### config.mk
export PLATFORM = asap7
export DESIGN_NAME = udp_rx_flat
export DESIGN_NICKNAME = d
export VERILOG_FILES = /design/src/rtl/udp_rx_if.sv /design/src/rtl/udp_rx.sv /design/src/flat_wrapper.sv
export SDC_FILE = /design/constraint.sdc
export NUM_CORES = 1
export LEC_CHECK = 0
export BUFFER_PORTS_ARGS = -buffer_cell BUFx2_ASAP7_75t_R
export CELL_PAD_IN_SITES_DETAIL_PLACEMENT = 0
export CELL_PAD_IN_SITES_GLOBAL_PLACEMENT = 1
export CORE_MARGIN = 1.2
export CORE_UTILIZATION = 40
export CORNER = WC
export DETAILED_ROUTE_END_ITERATION = 8
export PLACE_DENSITY_LB_ADDON = 0.3
export RECOVER_POWER = 100
export SLEW_MARGIN = 25
export SYNTH_ARGS = -nofsm -noshare
export SYNTH_HDL_FRONTEND = slang
export SYNTH_SLANG_ARGS = --single-unit
### constraint.sdc
# times in ps, capacitances in fF
create_clock -name i_clk -period 560 [get_ports i_clk]
set_input_delay 28 -clock i_clk [delete_from_list [all_inputs] [get_ports i_clk]]
set_output_delay 28 -clock i_clk [all_outputs]
set_load 2 [all_outputs]
### src/rtl/udp_rx_if.sv
// Byte-stream input and parsed-header / payload output bundle of the UDP receiver.
interface udp_rx_if;
    logic        i_rx_valid;
    logic [7:0]  i_rx_data;
    logic        i_rx_sof;
    logic        i_rx_eof;
    logic        o_hdr_valid;
    logic [15:0] o_src_port;
    logic [15:0] o_dst_port;
    logic [10:0] o_data_length;
    logic [15:0] o_checksum;
    logic        o_pl_valid;
    logic [7:0]  o_pl_data;
    logic        o_pl_last;
    logic        o_drop;
    logic        o_err;
    logic [1:0]  o_err_code;
    logic        o_busy;

    modport slave (
        input  i_rx_valid, i_rx_data, i_rx_sof, i_rx_eof,
        output o_hdr_valid, o_src_port, o_dst_port, o_data_length, o_checksum,
        output o_pl_valid, o_pl_data, o_pl_last, o_drop, o_err, o_err_code, o_busy
    );

    modport master (
        output i_rx_valid, i_rx_data, i_rx_sof, i_rx_eof,
        input  o_hdr_valid, o_src_port, o_dst_port, o_data_length, o_checksum,
        input  o_pl_valid, o_pl_data, o_pl_last, o_drop, o_err, o_err_code, o_busy
    );
endinterface

### src/rtl/udp_rx.sv
// UDP receive parser: strips the 8-byte header, filters on destination port,
// forwards payload bytes, discards Ethernet padding and flags malformed frames.
module udp_rx #(
    parameter logic [15:0] P_LOCAL_PORT  = 16'd8080,
    parameter bit          P_PORT_FILTER = 1'b1,
    parameter logic [10:0] P_MAX_PAYLOAD = 11'd1472
) (
    input  logic     i_clk,
    input  logic     i_rst,
    udp_rx_if.slave  bus
);

    typedef enum logic [1:0] {
        ST_IDLE    = 2'd0,
        ST_HDR     = 2'd1,
        ST_PAYLOAD = 2'd2,
        ST_DROP    = 2'd3
    } state_t;

    function automatic logic len_bad(input logic [15:0] len);
        return (len < 16'd8) || ((len - 16'd8) > {5'd0, P_MAX_PAYLOAD});
    endfunction

    state_t      state_r, state_s;
    logic [2:0]  hdr_cnt_r, hdr_cnt_s;
    logic [15:0] src_sh_r, src_sh_s, dst_sh_r, dst_sh_s;
    logic [15:0] len_sh_r, len_sh_s, csum_sh_r, csum_sh_s;
    logic [15:0] pl_len_s;
    logic [10:0] rem_r, rem_s;
    logic        hdr_valid_s, pl_valid_s, pl_last_s, drop_s, err_s;
    logic [1:0]  err_code_s;

    logic        hdr_valid_r, pl_valid_r, pl_last_r, drop_r, err_r, busy_r;
    logic [1:0]  err_code_r;
    logic [7:0]  pl_data_r;
    logic [15:0] src_r, dst_r, csum_r;
    logic [10:0] dlen_r;

    // Next-state, shadow-header and output-pulse decode for one accepted byte.
    always_comb begin
        state_s     = state_r;
        hdr_cnt_s   = hdr_cnt_r;
        src_sh_s    = src_sh_r;
        dst_sh_s    = dst_sh_r;
        len_sh_s    = len_sh_r;
        csum_sh_s   = csum_sh_r;
        rem_s       = rem_r;
        hdr_valid_s = 1'b0;
        pl_valid_s  = 1'b0;
        pl_last_s   = 1'b0;
        drop_s      = 1'b0;
        err_s       = 1'b0;
        err_code_s  = 2'd0;
        pl_len_s    = len_sh_r - 16'd8;
        if (bus.i_rx_valid) begin
            if (bus.i_rx_sof) begin
                // Any sof restarts header capture; an interrupted frame is an abort.
                src_sh_s  = {bus.i_rx_data, 8'h00};
                hdr_cnt_s = 3'd1;
                state_s   = ST_HDR;
                if (state_r == ST_HDR || state_r == ST_PAYLOAD) begin
                    err_s      = 1'b1;
                    err_code_s = 2'd3;
                    if (bus.i_rx_eof) begin
                        state_s = ST_IDLE;
                    end else begin
                        state_s = ST_HDR;
                    end
                end else if (bus.i_rx_eof) begin
                    err_s      = 1'b1;
                    err_code_s = 2'd1;
                    state_s    = ST_IDLE;
                end else begin
                    state_s = ST_HDR;
                end
            end else begin
                case (state_r)
                    ST_HDR: begin
                        hdr_cnt_s = hdr_cnt_r + 3'd1;
                        case (hdr_cnt_r)
                            3'd1:    src_sh_s[7:0]   = bus.i_rx_data;
                            3'd2:    dst_sh_s[15:8]  = bus.i_rx_data;
                            3'd3:    dst_sh_s[7:0]   = bus.i_rx_data;
                            3'd4:    len_sh_s[15:8]  = bus.i_rx_data;
                            3'd5:    len_sh_s[7:0]   = bus.i_rx_data;
                            3'd6:    csum_sh_s[15:8] = bus.i_rx_data;
                            3'd7:    csum_sh_s[7:0]  = bus.i_rx_data;
                            default: hdr_cnt_s       = 3'd0;
                        endcase
                        if (hdr_cnt_r == 3'd7) begin
                            hdr_cnt_s = 3'd0;
                            if (len_bad(len_sh_r)) begin
                                err_s      = 1'b1;
                                err_code_s = 2'd2;
                                state_s    = bus.i_rx_eof ? ST_IDLE : ST_DROP;
                            end else if (P_PORT_FILTER && (dst_sh_r != P_LOCAL_PORT)) begin
                                drop_s  = 1'b1;
                                state_s = bus.i_rx_eof ? ST_IDLE : ST_DROP;
                            end else if (pl_len_s == 16'd0) begin
                                hdr_valid_s = 1'b1;
                                state_s     = bus.i_rx_eof ? ST_IDLE : ST_DROP;
                            end else if (bus.i_rx_eof) begin
                                // Header promises payload but the frame ends here.
                                err_s      = 1'b1;
                                err_code_s = 2'd1;
                                state_s    = ST_IDLE;
                            end else begin
                                hdr_valid_s = 1'b1;
                                rem_s       = pl_len_s[10:0];
                                state_s     = ST_PAYLOAD;
                            end
                        end else if (bus.i_rx_eof) begin
                            err_s      = 1'b1;
                            err_code_s = 2'd1;
                            state_s    = ST_IDLE;
                        end else begin
                            state_s = ST_HDR;
                        end
                    end
                    ST_PAYLOAD: begin
                        pl_valid_s = 1'b1;
                        rem_s      = rem_r - 11'd1;
                        if (rem_r == 11'd1) begin
                            pl_last_s = 1'b1;
                            state_s   = bus.i_rx_eof ? ST_IDLE : ST_DROP;
                        end else if (bus.i_rx_eof) begin
                            pl_last_s  = 1'b1;
                            err_s      = 1'b1;
                            err_code_s = 2'd1;
                            state_s    = ST_IDLE;
                        end else begin
                            state_s = ST_PAYLOAD;
                        end
                    end
                    ST_DROP: begin
                        if (bus.i_rx_eof) begin
                            state_s = ST_IDLE;
                        end else begin
                            state_s = ST_DROP;
                        end
                    end
                    default: state_s = ST_IDLE;
                endcase
            end
        end else begin
            state_s = state_r;
        end
    end

    // State, shadow header and registered outputs.
    always_ff @(posedge i_clk) begin
        if (i_rst) begin
            state_r     <= ST_IDLE;
            hdr_cnt_r   <= 3'd0;
            src_sh_r    <= 16'd0;
            dst_sh_r    <= 16'd0;
            len_sh_r    <= 16'd0;
            csum_sh_r   <= 16'd0;
            rem_r       <= 11'd0;
            hdr_valid_r <= 1'b0;
            pl_valid_r  <= 1'b0;
            pl_last_r   <= 1'b0;
            pl_data_r   <= 8'd0;
            drop_r      <= 1'b0;
            err_r       <= 1'b0;
            err_code_r  <= 2'd0;
            busy_r      <= 1'b0;
            src_r       <= 16'd0;
            dst_r       <= 16'd0;
            dlen_r      <= 11'd0;
            csum_r      <= 16'd0;
        end else begin
            state_r     <= state_s;
            hdr_cnt_r   <= hdr_cnt_s;
            src_sh_r    <= src_sh_s;
            dst_sh_r    <= dst_sh_s;
            len_sh_r    <= len_sh_s;
            csum_sh_r   <= csum_sh_s;
            rem_r       <= rem_s;
            hdr_valid_r <= hdr_valid_s;
            pl_valid_r  <= pl_valid_s;
            pl_last_r   <= pl_last_s;
            drop_r      <= drop_s;
            err_r       <= err_s;
            err_code_r  <= err_code_s;
            busy_r      <= (state_s != ST_IDLE);
            if (pl_valid_s) begin
                pl_data_r <= bus.i_rx_data;
            end
            if (hdr_valid_s) begin
                src_r  <= src_sh_s;
                dst_r  <= dst_sh_s;
                dlen_r <= pl_len_s[10:0];
                csum_r <= csum_sh_s;
            end
        end
    end

    assign bus.o_hdr_valid   = hdr_valid_r;
    assign bus.o_src_port    = src_r;
    assign bus.o_dst_port    = dst_r;
    assign bus.o_data_length = dlen_r;
    assign bus.o_checksum    = csum_r;
    assign bus.o_pl_valid    = pl_valid_r;
    assign bus.o_pl_data     = pl_data_r;
    assign bus.o_pl_last     = pl_last_r;
    assign bus.o_drop        = drop_r;
    assign bus.o_err         = err_r;
    assign bus.o_err_code    = err_code_r;
    assign bus.o_busy        = busy_r;

endmodule

### src/flat_wrapper.sv
// flat-port wrapper written by rule: the top's interface ports become plain ports
module udp_rx_flat 
#(
    parameter logic [15:0] P_LOCAL_PORT  = 16'd8080,
    parameter bit          P_PORT_FILTER = 1'b1,
    parameter logic [10:0] P_MAX_PAYLOAD = 11'd1472
)
  (i_clk, i_rst, bus_i_rx_valid, bus_i_rx_data, bus_i_rx_sof, bus_i_rx_eof, bus_o_hdr_valid, bus_o_src_port, bus_o_dst_port, bus_o_data_length, bus_o_checksum, bus_o_pl_valid, bus_o_pl_data, bus_o_pl_last, bus_o_drop, bus_o_err, bus_o_err_code, bus_o_busy);
  udp_rx_if bus_i ();
  input  logic i_clk;
  input  logic i_rst;
  input wire logic [$bits(bus_i.i_rx_valid)-1:0] bus_i_rx_valid;
  input wire logic [$bits(bus_i.i_rx_data)-1:0] bus_i_rx_data;
  input wire logic [$bits(bus_i.i_rx_sof)-1:0] bus_i_rx_sof;
  input wire logic [$bits(bus_i.i_rx_eof)-1:0] bus_i_rx_eof;
  output wire logic [$bits(bus_i.o_hdr_valid)-1:0] bus_o_hdr_valid;
  output wire logic [$bits(bus_i.o_src_port)-1:0] bus_o_src_port;
  output wire logic [$bits(bus_i.o_dst_port)-1:0] bus_o_dst_port;
  output wire logic [$bits(bus_i.o_data_length)-1:0] bus_o_data_length;
  output wire logic [$bits(bus_i.o_checksum)-1:0] bus_o_checksum;
  output wire logic [$bits(bus_i.o_pl_valid)-1:0] bus_o_pl_valid;
  output wire logic [$bits(bus_i.o_pl_data)-1:0] bus_o_pl_data;
  output wire logic [$bits(bus_i.o_pl_last)-1:0] bus_o_pl_last;
  output wire logic [$bits(bus_i.o_drop)-1:0] bus_o_drop;
  output wire logic [$bits(bus_i.o_err)-1:0] bus_o_err;
  output wire logic [$bits(bus_i.o_err_code)-1:0] bus_o_err_code;
  output wire logic [$bits(bus_i.o_busy)-1:0] bus_o_busy;
  assign bus_i.i_rx_valid = bus_i_rx_valid;
  assign bus_i.i_rx_data = bus_i_rx_data;
  assign bus_i.i_rx_sof = bus_i_rx_sof;
  assign bus_i.i_rx_eof = bus_i_rx_eof;
  assign bus_o_hdr_valid = bus_i.o_hdr_valid;
  assign bus_o_src_port = bus_i.o_src_port;
  assign bus_o_dst_port = bus_i.o_dst_port;
  assign bus_o_data_length = bus_i.o_data_length;
  assign bus_o_checksum = bus_i.o_checksum;
  assign bus_o_pl_valid = bus_i.o_pl_valid;
  assign bus_o_pl_data = bus_i.o_pl_data;
  assign bus_o_pl_last = bus_i.o_pl_last;
  assign bus_o_drop = bus_i.o_drop;
  assign bus_o_err = bus_i.o_err;
  assign bus_o_err_code = bus_i.o_err_code;
  assign bus_o_busy = bus_i.o_busy;
  udp_rx #(.P_LOCAL_PORT(P_LOCAL_PORT), .P_PORT_FILTER(P_PORT_FILTER), .P_MAX_PAYLOAD(P_MAX_PAYLOAD)) u_core (.i_clk(i_clk), .i_rst(i_rst), .bus(bus_i));
endmodule
---- Word-level counts from Yosys, hierarchy flattened ----
Index checks and enable logic that the tools add are counted.
cells by class
  $add $sub $neg .......................... 3
  $lt $le $gt $ge ......................... 2
  equality and inequality tests ........... 17
  mux-type cells .......................... 67
  bitwise gates (word level) .............. 5
  reductions and logical operators ........ 14
operators with widths
  kind                                                                            number
  16-bit 2-to-1 mux                                                               7
  8-bit 2-to-1 mux                                                                8
  11-bit 2-to-1 mux                                                               5
  2-bit 2-to-1 mux                                                                15
  1-bit 2-to-1 mux                                                                24
  11-bit case mux with 2 select lines                                             1
  16-bit by 11-bit > comparator with 1-bit output (second input constant)         1
  16-bit logical NOT                                                              1
  16-bit by 4-bit less-than comparator with 1-bit output (second input constant)  1
  16-bit by 13-bit != test with 1-bit output (second input constant)              1
  16-bit by 4-bit subtractor with 16-bit output (second input constant)           1
  3-bit equality test (second input constant)                                     4
  3-bit 2-to-1 mux                                                                4
  6-bit OR reduction                                                              2
  11-bit by 1-bit equality test with 1-bit output (second input constant)         1
  11-bit by 1-bit subtractor with 11-bit output (second input constant)           1
  2-bit != test (second input constant)                                           5
  4-bit AND reduction                                                             2
  8-bit AND reduction                                                             1
  3-bit by 2-bit equality test with 1-bit output (second input constant)          2
  2-bit case mux with 3 select lines                                              1
  2-bit nonzero test                                                              3
  1-bit NOT                                                                       5
  2-bit equality test (second input constant)                                     2
  9 further kinds                                                                 10
storage, ports and cells
  register bits ........................... 155
  bits of input ports ..................... 13
  output and inout port bits .............. 75
  word-level logic and storage cells ...... 128

---- Logic depth before layout (Yosys ltp) ----
Gate-level depths: netlist of run 1.
  depth after elaboration ................. 10
  gate-level depth with buffers ........... 11
  depth with buffers taken out ............ 7

---- Worst setup path after synthesis of run 1 ----
OpenSTA, ideal clock, no wires.
  path kind ............................... register to register
  start ................................... reg u_core.len_sh_r[7]
  end ..................................... reg u_core.csum_r[15] (netlist: u_core.bus.o_checksum[15])
  library setup time ...................... 27.3 ps
  data arrival time ....................... 547.1 ps
  required time ........................... 532.7 ps
  path slack .............................. -14.4 ps
  cell stages (with the launch flop) ...... 10
  buffers on the path ..................... 3
  period minus slack after synthesis ...... 574.4 ps
  path through ............................ DFFHQNx1 > AND5x1 > XNOR2x2 > OR5x1 > AO21x1 > NOR3x2 > BUFx6f > BUFx6f > OA211x2 > BUFx3
between the ends
  word-level cells in the longest chain between the ends .. 9
  elaborated cells on any way between the ends .. 12
  classes of those cells .................. 1 x add/sub; 2 x order compare; 7 x mux; 2 x reduce/logical
ends and longest elaborated chain
  what                                                                                                   RTL line       source
  start, declared                                                                                        udp_rx.sv:27   logic [15:0] len_sh_r, len_sh_s, csum_sh_r, csum_sh_s;
  start signal, assigned                                                                                 udp_rx.sv:177  len_sh_r <= len_sh_s;
  parallel branches: the longest is 4 deep, another holds 16-bit by 4-bit subtractor with 16-bit output  --
  1-bit 2-to-1 mux (*)                                                                                   udp_rx.sv:92   if (len_bad(len_sh_r)) begin
  1-bit 2-to-1 mux (*)                                                                                   udp_rx.sv:90   if (hdr_cnt_r == 3'd7) begin
  1-bit 2-to-1 mux (*)                                                                                   udp_rx.sv:77   case (state_r)
  1-bit 2-to-1 mux (*)                                                                                   udp_rx.sv:56   if (bus.i_rx_sof) begin
  1-bit 2-to-1 mux (*)                                                                                   udp_rx.sv:55   if (bus.i_rx_valid) begin
  end signal, assigned                                                                                   udp_rx.sv:194  csum_r <= csum_sh_s;
  end, declared                                                                                          udp_rx.sv:36   logic [15:0] src_r, dst_r, csum_r;
Mark *: on every way between the ends.
A chain may end at the register's enable or synchronous reset.

---- Worst setup path in the final report of run 1 ----
  start ................................... reg u_core.len_sh_r[3]
  end ..................................... reg u_core.csum_r[1] (netlist: u_core.bus.o_checksum[1])
Same word-level chain as after synthesis.

==> results of run 1 <==
-- state kept, by name (all words and copies together), names as in the netlist, 16 cells and up --
signal	cells
u_core.bus.o_checksum	16
u_core.dst_sh_r	16
u_core.len_sh_r	16
u_core.bus.o_src_port	16
u_core.bus.o_dst_port	16
u_core.src_sh_r	16
u_core.csum_sh_r	16
-- cell type report --
cell class                 instances  share of cell area, %
clock buffer                      22                   3.25
sequential                       155                   37.6
clock inverter                     9                   1.30
timing repair buffer             151                   10.5
inverter                         106                   3.88
multi-input combinational        473                   40.6
tap                              120                   2.91
-- worst min-delay path, stage by stage --
cell	delay (ps)
BUFx2	23
BUFx2	47
OA211x2	56
-- cell families (layout without fill, tap and decap cells) --
kind of cell / Yosys count / count (layout)
simple gates: 263 / 264
compound gates: 199 / 199
xor+xnor: 10 / 10
flops: 155 / 155
buf+inv: 249 / 288
-- power by group --
group | total [mW] | internal [mW] | switching [mW]
clock | 0.226 | 0.120 | 0.106
sequential | 0.262 | 0.260 | 0.00103
combinational | 0.0282 | 0.0102 | 0.0168
-- cell usage in the layout, fill, tap and decap left out, types with 4 or more instances in the layout --
| cell | Yosys | routed |
|---|---|---|
| AOI21x1 | 10 | 10 |
| BUFx3 | 44 | 5 |
| AND4x1 | 14 | 14 |
| OR5x1 | 7 | 7 |
| AOI211x1 | 5 | 5 |
| AND5x1 | 5 | 4 |
| AND3x1 | 24 | 24 |
| NAND2x1 | 101 | 101 |
| NOR2x1 | 65 | 65 |
| BUFx2 | 93 | 136 |
| OA31x2 | 4 | 4 |
| AND2x2 | 18 | 18 |
| OA211x2 | 86 | 86 |
| BUFx6f | 6 | 5 |
| OAI21x1 | 5 | 5 |
| OA21x2 | 28 | 28 |
| INVx5 | 0 | 4 |
| AO21x1 | 52 | 51 |
| XOR2x2 | 4 | 4 |
| INVx1 | 105 | 105 |
| OR4x1 | 7 | 7 |
| XNOR2x2 | 6 | 6 |
| BUFx10 | 0 | 22 |
| OR2x2 | 4 | 4 |
| DFFHQNx1 | 155 | 155 |
| OR3x1 | 13 | 12 |
-- stage by stage --
stage               total power, mW  worst slack [ps]
floorplan                     0.292             -11.8
global placement              0.297              19.8
detailed placement            0.297              7.27
CTS                           0.516              3.76
global route                  0.527             -5.09
finish                        0.516              10.0
-- worst paths after layout --
check        slack, ps  cells past startpoint                        start                     endpoint
max                 10                      8           u_core.len_sh_r[3]     u_core.bus.o_checksum[1]
min                  7                      3             bus_i_rx_data[2]           u_core.dst_sh_r[2]
max reg2reg         10                      8           u_core.len_sh_r[3]     u_core.bus.o_checksum[1]
min reg2reg         86                      1  u_core.bus.o_data_length[4]  u_core.bus.o_data_length[4]
-- timing repair --
| item | CTS | global route |
|---|---|---|
| hold buffers | 15 | 0 |
| setup buffers | 0 | 4 |
| endpoints found under the hold margin | 74 | 0 |
| endpoints found under the setup margin | 0 | 42 |
| resized for setup | 0 | 18 |
-- routing by layer --
metal  routed length (um)  up-vias  GRT usage [%]
M2                   1040     4056           17.9
M5                     43        0           1.61
M3                   1030      332           13.5
M1                      -     2877              -
M7                      0        -              0
M6                      0        0              0
M4                    168       51           2.34
==> results.yml, run 1 <==
outcome:
  outcome: "finished clean"
global_routing:
  track_usage_pct: 7.24
  grt_overflow: 0
  grt_pass1_vias: 6399
  grt_pass1_wl_um: 3350
  grt_max_degree: 50
clocking:
  htreeDepth: 4
  cts_sinks: 155
  root_buffer: "BUFx4"
  cts_tree: "done"
  clock_path_buffers: 2
  cts_buffers: 17
  clk_pin_slew_ps: 24
  clk_latency_ps: 127
synth:
  synth_comb_area_leader: "simple AND/OR/NAND/NOR gates"
  synth_fp_nets: 889
  synth_warnings: 1
  synth-xor-area-share_pct: 1.46
  synth_fa_ha_area_share_pct: 0
  ys_ff_latch: 155
  synth_top_area_share_pct: 41.2
  synth_compound_area_share_pct: 20.5
  synth.avg_cell_area_um2: 0.125
  syn_area_um2: 110
  yosys-top-cells-area: "DFFHQNx1 41%, OA211x2 9.1%, NAND2x1 8.1%"
  syn_inst: 876
  yosysMostFrequentCell: "DFFHQNx1"
  yosys.area.top_type: "DFFHQNx1"
  yosys-top-cells-count: "155 x DFFHQNx1, 105 x INVx1, 101 x NAND2x1, 93 x BUFx2, 86 x OA211x2"
  synth-async-reset-ratio_pct: 0
  synthSimpleGateAreaFrac_pct: 22.1
  synth-seq-area-share_pct: 41.2
  synth.distinct_cells: 36
  synth-main-ff-cell: "DFFHQNx1"
layout:
  drive_above_1_share_pct: 37.7
  fillers: 1407
  post-route-util_pct: 45.1
  regArea_um2: 45.2
  stdcell_area_um2: 120
  nets: 917
  multi_input_area_um2: 48.8
  area_growth_pct: 9.62
  instances_no_fill: 1036
  n_antenna_cell: 0
worst_setup_path:
  critical-path-slowest-cell: "DFFHQNx1"
  cp.required_ps: 677
  path_buf_inv: 1
  end_kind: "flip-flop"
  critPathLaunchType: "flip-flop"
  worst-path-max-fanout: 10
  crit_type: "reg2reg"
  cpLargestDelayFamily: "simple AND/OR/NAND/NOR gates"
  crit_chain: "AND5x2, XNOR2x2, OR5x1, AO21x2, NOR3x2, BUFx10, NAND2x1, OA211x2"
  arrival_ps: 667
  worst_path_largest_cell_delay_ps: 98
floorplanning:
  start_util_pct: 41.1
  dieArea_um2: 359
  die_w_um: 19.0
  ios: 88
  core_area_um2: 267
  rows: 60
  die_y_um: 19.0
sta:
  holdWs_ps: 7.20
  period_minus_slack_ps: 550
  fmax_mhz: 1820
  clock_skew_ps: 9.36
  drv_slew: 0
  rsz0062_at_grt: "true"
  setup_tns_ps: 0
  worst_pin_slew_ps: 206
  final-setup-viol-count: 0
  finalHoldViolations: 0
  final.period_utilization_pct: 98.2
  slew_headroom_pct: 35.7
routing:
  drt-pass1-iter-count: 3
  wl_per_cell_um: 2.20
  antenna_left: 0
  viasPerCell: 7.06
  drc: 0
  routed_wl_um: 2280
  vias: 7316
  drt_iter0_drc: 156
placed_design:
  io_buffers: 87
  dp_hpwl_um: 1520
  place_congestion: 0.535
  post_dp_cell_area_um2: 111
  place_inst: 975
flow_run:
  drv_cap: 0
hold_path:
  hp-class: "in2reg"
power_and_ir_drop:
  vdd_ir_drop_max_mv: 1.72
  powerDensity_nw_per_um2: 4290
  p_leak_nw: 1750
Note: power is estimated with default switching activity, not from simulation.
==> run 2: changes to the inputs <==
clock period = 550 ps   (was 560 ps; I/O delays follow)
==> results.yml, run 2 (synthesis gave the netlist of run 1 again) <==
worst_setup_path:
  crit_chain: "AND5x1, XNOR2x2, OR5x1, AO21x2, NOR3x2, BUFx6f, BUFx12f, NAND2x1, OA211x2"
  critPathLaunchType: "flip-flop"
  critical-path-slowest-cell: "DFFHQNx1"
  cp.required_ps: 664
  end_kind: "flip-flop"
  crit_type: "reg2reg"
  arrival_ps: 663
  worst-path-max-fanout: 8
  worst_path_largest_cell_delay_ps: 99
  rrSetupSlack_ps: 1
sta:
  clock_skew_ps: 7.57
  drv_slew: 0
  final.period_utilization_pct: 99.7
  final-setup-viol-count: 0
  slew_headroom_pct: 40.2
  setup_tns_ps: 0
  finalHoldViolations: 0
  period_minus_slack_ps: 549
  rsz0062_at_grt: "true"
  fmax_mhz: 1820
  worst_pin_slew_ps: 191
  holdWs_ps: 9.51
layout:
  n_antenna_cell: 0
  regArea_um2: 45.2
  multi_input_area_um2: 48.5
  final_common_cell: "DFFHQNx1"
  instances_no_fill: 1026
  area_growth_pct: 9.44
  post-route-util_pct: 45.0
  layout_common_cells: "155 x DFFHQNx1, 130 x BUFx2, 105 x INVx1"
  nets: 907
  drive_above_1_share_pct: 37.1
  fillers: 1355
global_routing:
  grt_max_degree: 41
  grt_pass1_wl_um: 3430
  grt_overflow: 0
  track_usage_pct: 7.46
  grt_pass1_vias: 6370
floorplanning:
  die_w_um: 19.0
  die_y_um: 19.0
  core_area_um2: 267
  rows: 60
  dieArea_um2: 359
  start_util_pct: 41.1
  ios: 88
placed_design:
  dp_hpwl_um: 1540
  place_congestion: 0.531
  io_buffers: 87
  place_inst: 977
power_and_ir_drop:
  power_mw: 0.577
  clockPowerShare_pct: 49.0
  pwr-share-seq_pct: 46.2
  vdd_ir_drop_max_mv: 2.25
  intPower_mw: 0.450
  powerDensity_nw_per_um2: 4810
  power.switching_mw: 0.126
  p_leak_nw: 1740
  pwr-share-comb_pct: 4.8
  swShare_pct: 21.7
clocking:
  clk_pin_slew_ps: 24
  clk_latency_ps: 124
  cts_tree: "done"
  cts_sinks: 155
  htreeDepth: 4
  root_buffer: "BUFx4"
  cts_buffers: 17
  clock_path_buffers: 2
outcome:
  outcome: "finished clean"
routing:
  antenna_left: 0
  drt-pass1-iter-count: 3
  drc: 0
  routed_wl_um: 2240
  wl_per_cell_um: 2.18
  vias: 7078
  viasPerCell: 6.90
  drt_iter0_drc: 180
hold_path:
  hp-class: "in2reg"
flow_run:
  drv_cap: 0
## run 2: timing repair
| item | CTS | global route |
|---|---|---|
| gates resized for setup | 0 | 14 |
| setup buffers | 0 | 2 |
| hold buffers | 14 | 0 |
| hold endpoints to repair | 72 | 0 |
| endpoints found under the setup margin | 0 | 50 |
## run 2: area by class of cell
cell class	count	share of cell area, %
Tap cell	120	2.91
Sequential cell	155	37.6
Clock inverter	6	1.06
Clock buffer	25	4.69
Multi-Input combinational cell	472	40.4
Timing Repair Buffer	142	9.41
Inverter	106	3.89
## run 2: path summary, 6_finish.rpt
check	cells after the start	from	end
setup / recovery	9	u_core.len_sh_r[4]	u_core.bus.o_src_port[14]
hold / removal	3	bus_i_rx_data[4]	u_core.len_sh_r[12]
setup reg to reg	9	u_core.len_sh_r[4]	u_core.bus.o_src_port[14]
hold reg to reg	2	u_core.bus.o_dst_port[1]	u_core.bus.o_dst_port[1]
## run 2: worst max-delay path, delay by kind of cell, from the launching register on
kind / cells / cell delay (ps)
AO/OA/AOI/OAI: 2 / 103
XOR/XNOR: 1 / 63
buffers and inverters: 2 / 70
flip-flops: 1 / 99
AND/OR/NAND/NOR: 4 / 198
## run 2: per-stage QoR
step                      area, um^2  worst slack [ps]
after CTS                        119             0.313
after global placement           111              10.4
final                            120              1.43
after floorplan                  110             -21.8
after global routing             120             -9.01
after detailed placement         111              7.06
## run 2: power by group through the flow
stage | combinational [mW] | clock, mW | sequential (mW)
detailed placement | 0.0263 | 0 | 0.276
global route | 0.0294 | 0.295 | 0.266
floorplan | 0.0220 | 0 | 0.275
CTS | 0.0278 | 0.286 | 0.266
global placement | 0.0264 | 0 | 0.276
finish | 0.0278 | 0.283 | 0.266
## run 2: routing by layer
metal | up-vias | GRT usage [%] | part of all wire, % | routed length (um)
M1 | 2856 | - | - | -
M2 | 3861 | 18.0 | 43 | 974
M3 | 304 | 14.4 | 47 | 1050
M4 | 57 | 2.09 | 7.1 | 160
M5 | 0 | 1.94 | 2.4 | 54
M6 | 0 | 0 | 0 | 0
M7 | - | 0 | 0 | 0
==> run 3: changes to the inputs <==
ABC_AREA = 1   (was not set)
CORE_UTILIZATION = 47   (was 40)
REMOVE_ABC_BUFFERS = 1   (was not set)
==> results.yml, run 3 <==
synth:
  yosysMostFrequentCell: "INVx1"
  synthSimpleGateAreaFrac_pct: 29.5
  syn_inst: 940
  syn_area_um2: 116
  yosys-top-cells-area: "DFFHQNx1 39%, NAND2x1 8.7%, NAND3x1 7.7%"
  synth_warnings: 1
  synth-xor-area-share_pct: 1.52
  yosys.area.top_type: "DFFHQNx1"
  yosys-top-cells-count: "160 x INVx1, 155 x DFFHQNx1, 116 x NAND2x1, 85 x BUFx2, 65 x NOR2x1"
  synth.avg_cell_area_um2: 0.124
  synth-seq-area-share_pct: 38.8
  synth_top_area_share_pct: 38.8
  ys_ff_latch: 155
  synth.distinct_cells: 31
  synth-main-ff-cell: "DFFHQNx1"
  synth_fa_ha_area_share_pct: 0
  synth-async-reset-ratio_pct: 0
  synth_compound_area_share_pct: 17.8
  synth_comb_area_leader: "simple AND/OR/NAND/NOR gates"
floorplanning:
  start_util_pct: 48.3
  die_y_um: 18.1
  die_w_um: 18.1
  rows: 57
  dieArea_um2: 329
  core_area_um2: 241
  ios: 88
routing:
  wl_per_cell_um: 1.83
  antenna_left: 0
  viasPerCell: 6.42
  vias: 7473
  routed_wl_um: 2130
  drt-pass1-iter-count: 4
  drt_iter0_drc: 160
  drc: 0
power_and_ir_drop:
  pwr-share-comb_pct: 4.6
  power.switching_mw: 0.124
  vdd_ir_drop_max_mv: 1.58
  p_leak_nw: 1910
  intPower_mw: 0.393
  pwr-share-seq_pct: 51.1
  power_mw: 0.519
  powerDensity_nw_per_um2: 3880
  swShare_pct: 23.9
  clockPowerShare_pct: 44.3
worst_setup_path:
  worstReg2RegStart: "u_core.len_sh_r[4]"
  critPathLaunchType: "flip-flop"
  crit_type: "reg2reg"
  timing.rr.end: "u_core.bus.o_dst_port[3]"
  rrSetupSlack_ps: 4
  end_kind: "flip-flop"
  arrival_ps: 648
  cp-startpoint: "u_core.len_sh_r[4]"
  cp.required_ps: 652
  reg2regPathDepth: 13
  worst-path-max-fanout: 8
flow_run:
  drv_cap: 0
global_routing:
  grt_pass1_vias: 6757
  grt_overflow: 0
  grt_pass1_wl_um: 3310
  track_usage_pct: 7.81
  grt_max_degree: 49
hold_path:
  hold_path_end: "u_core.csum_sh_r[1]"
  hp-class: "in2reg"
  min-delay-start: "bus_i_rx_data[1]"
  whs_path_depth: 5
sta:
  final-setup-viol-count: 0
  fin_ws_ps: 3.85
  final.period_utilization_pct: 99.3
  slew_headroom_pct: 31.8
  drv_slew: 0
  finalHoldViolations: 0
  worst_pin_slew_ps: 218
  holdWs_ps: 3.88
  fmax_mhz: 1830
  setup_tns_ps: 0
  clock_skew_ps: 9.34
  rsz0062_at_grt: "true"
  period_minus_slack_ps: 546
clocking:
  cts_buffers: 17
  clk_latency_ps: 125
  cts_tree: "done"
  htreeDepth: 4
  root_buffer: "BUFx4"
  cts_sinks: 155
  clk_pin_slew_ps: 25
  clock_path_buffers: 2
layout:
  instances_no_fill: 1164
  final_common_cell: "INVx1"
  fillers: 1303
  layout_common_cells: "159 x INVx1, 155 x DFFHQNx1, 142 x BUFx2"
  drive_above_1_share_pct: 34.4
  nets: 1050
  n_antenna_cell: 0
  area_growth_pct: 14.9
outcome:
  outcome: "finished clean"
placed_design:
  io_buffers: 87
  place_inst: 1097
  dp_hpwl_um: 1510
  place_congestion: 0.542
  place_ws_ps: -5.93
==> run 3: changes by cell type after synthesis, sizes merged, moves of 7 or more <==
cell / delta
AND4: -10
OAI21: +7
BUF: -49
NAND3: +54
AND3: +8
AOI21: +53
AO21: -21
OR5: -7
NAND2: +18
INV: +57
OA211: -45
OR3: -10
AND2: +24
==> run 3: area by class of cell <==
class	count	area (um^2)	share of cell area, %
multi-input combinational	528	57.8	43.2
timing repair buffer	172	15.1	11.3
inverter	163	7.23	5.41
clock buffer	21	3.88	2.90
sequential	155	45.2	33.8
tap	114	3.32	2.48
clock inverter	11	1.25	0.937
==> run 3: cells by family (layout without fill, tap and decap cells) <==
logic type / after synthesis / after routing
XOR/XNOR: 11 / 11
flip-flops: 155 / 155
AO/OA/AOI/OAI: 189 / 189
AND/OR/NAND/NOR: 328 / 328
buffers and inverters: 257 / 367
==> run 3: metrics by stage <==
stage                     area [um^2]  utilization (%)
after floorplan                   109                -
after global placement            123             51.2
after detailed placement          123             51.2
after CTS                         130             54.0
after global routing              134             55.5
final                             134             55.5
==> run 3: layer usage <==
metal / global-route usage [%] / vias up / routed length, um
M7: 0 / - / 0
M6: 0 / 0 / 0
M4: 2.06 / 63 / 132
M5: 1.94 / 0 / 50
M2: 19.2 / 4039 / 954
M3: 15.0 / 247 / 996
M1: - / 3124 / -
==> run 3: worst max-delay path, cell delays in order, from the launching register on <==
cell	delay [ps]
DFFHQNx1	93
BUFx3	46
NAND3x2	30
NOR2x2	27
XOR2x2	45
NAND3x1	27
NOR2x1	31
NAND2x2	26
NAND2x1	20
AND2x4	34
NAND2x2	33
BUFx3	36
BUFx6f	30
AND3x4	40
==> run 3: power by group through the flow <==
| stage | Combinational, mW | Sequential, mW | Clock [mW] |
|---|---|---|---|
| 4_1_cts | 0.0232 | 0.265 | 0.233 |
| 3_5_place_dp | 0.0213 | 0.274 | 0 |
| 2_1_floorplan | 0.0121 | 0.274 | 0 |
| 3_3_place_gp | 0.0213 | 0.274 | 0 |
| 5_1_grt | 0.0250 | 0.265 | 0.242 |
| 6_report | 0.0238 | 0.265 | 0.230 |
==> run 3: worst max path at each step <==
| stage | slack [ps] | depth (start not counted) | to |
|---|---|---|---|
| finish | 4 | 13 | u_core.bus.o_dst_port[3] |
| global route | -11 | 14 | u_core.bus.o_src_port[0] |
| global placement | 0.6 | 14 | u_core.rem_r[3] |
| floorplan | -410 | 12 | u_core.bus.o_dst_port[10] |
| detailed placement | -6 | 12 | u_core.rem_r[9] |
| CTS | 0.2 | 13 | u_core.bus.o_checksum[3] |
==> run 3: what timing repair did <==
action                                  CTS  global route
pin swaps                                 0            12
hold buffers                             18             0
endpoints found under the setup margin   46            71
hold endpoints to repair                 52             0
setup buffers                             1            10
resized for setup                         5            35
gates cloned                              0             4
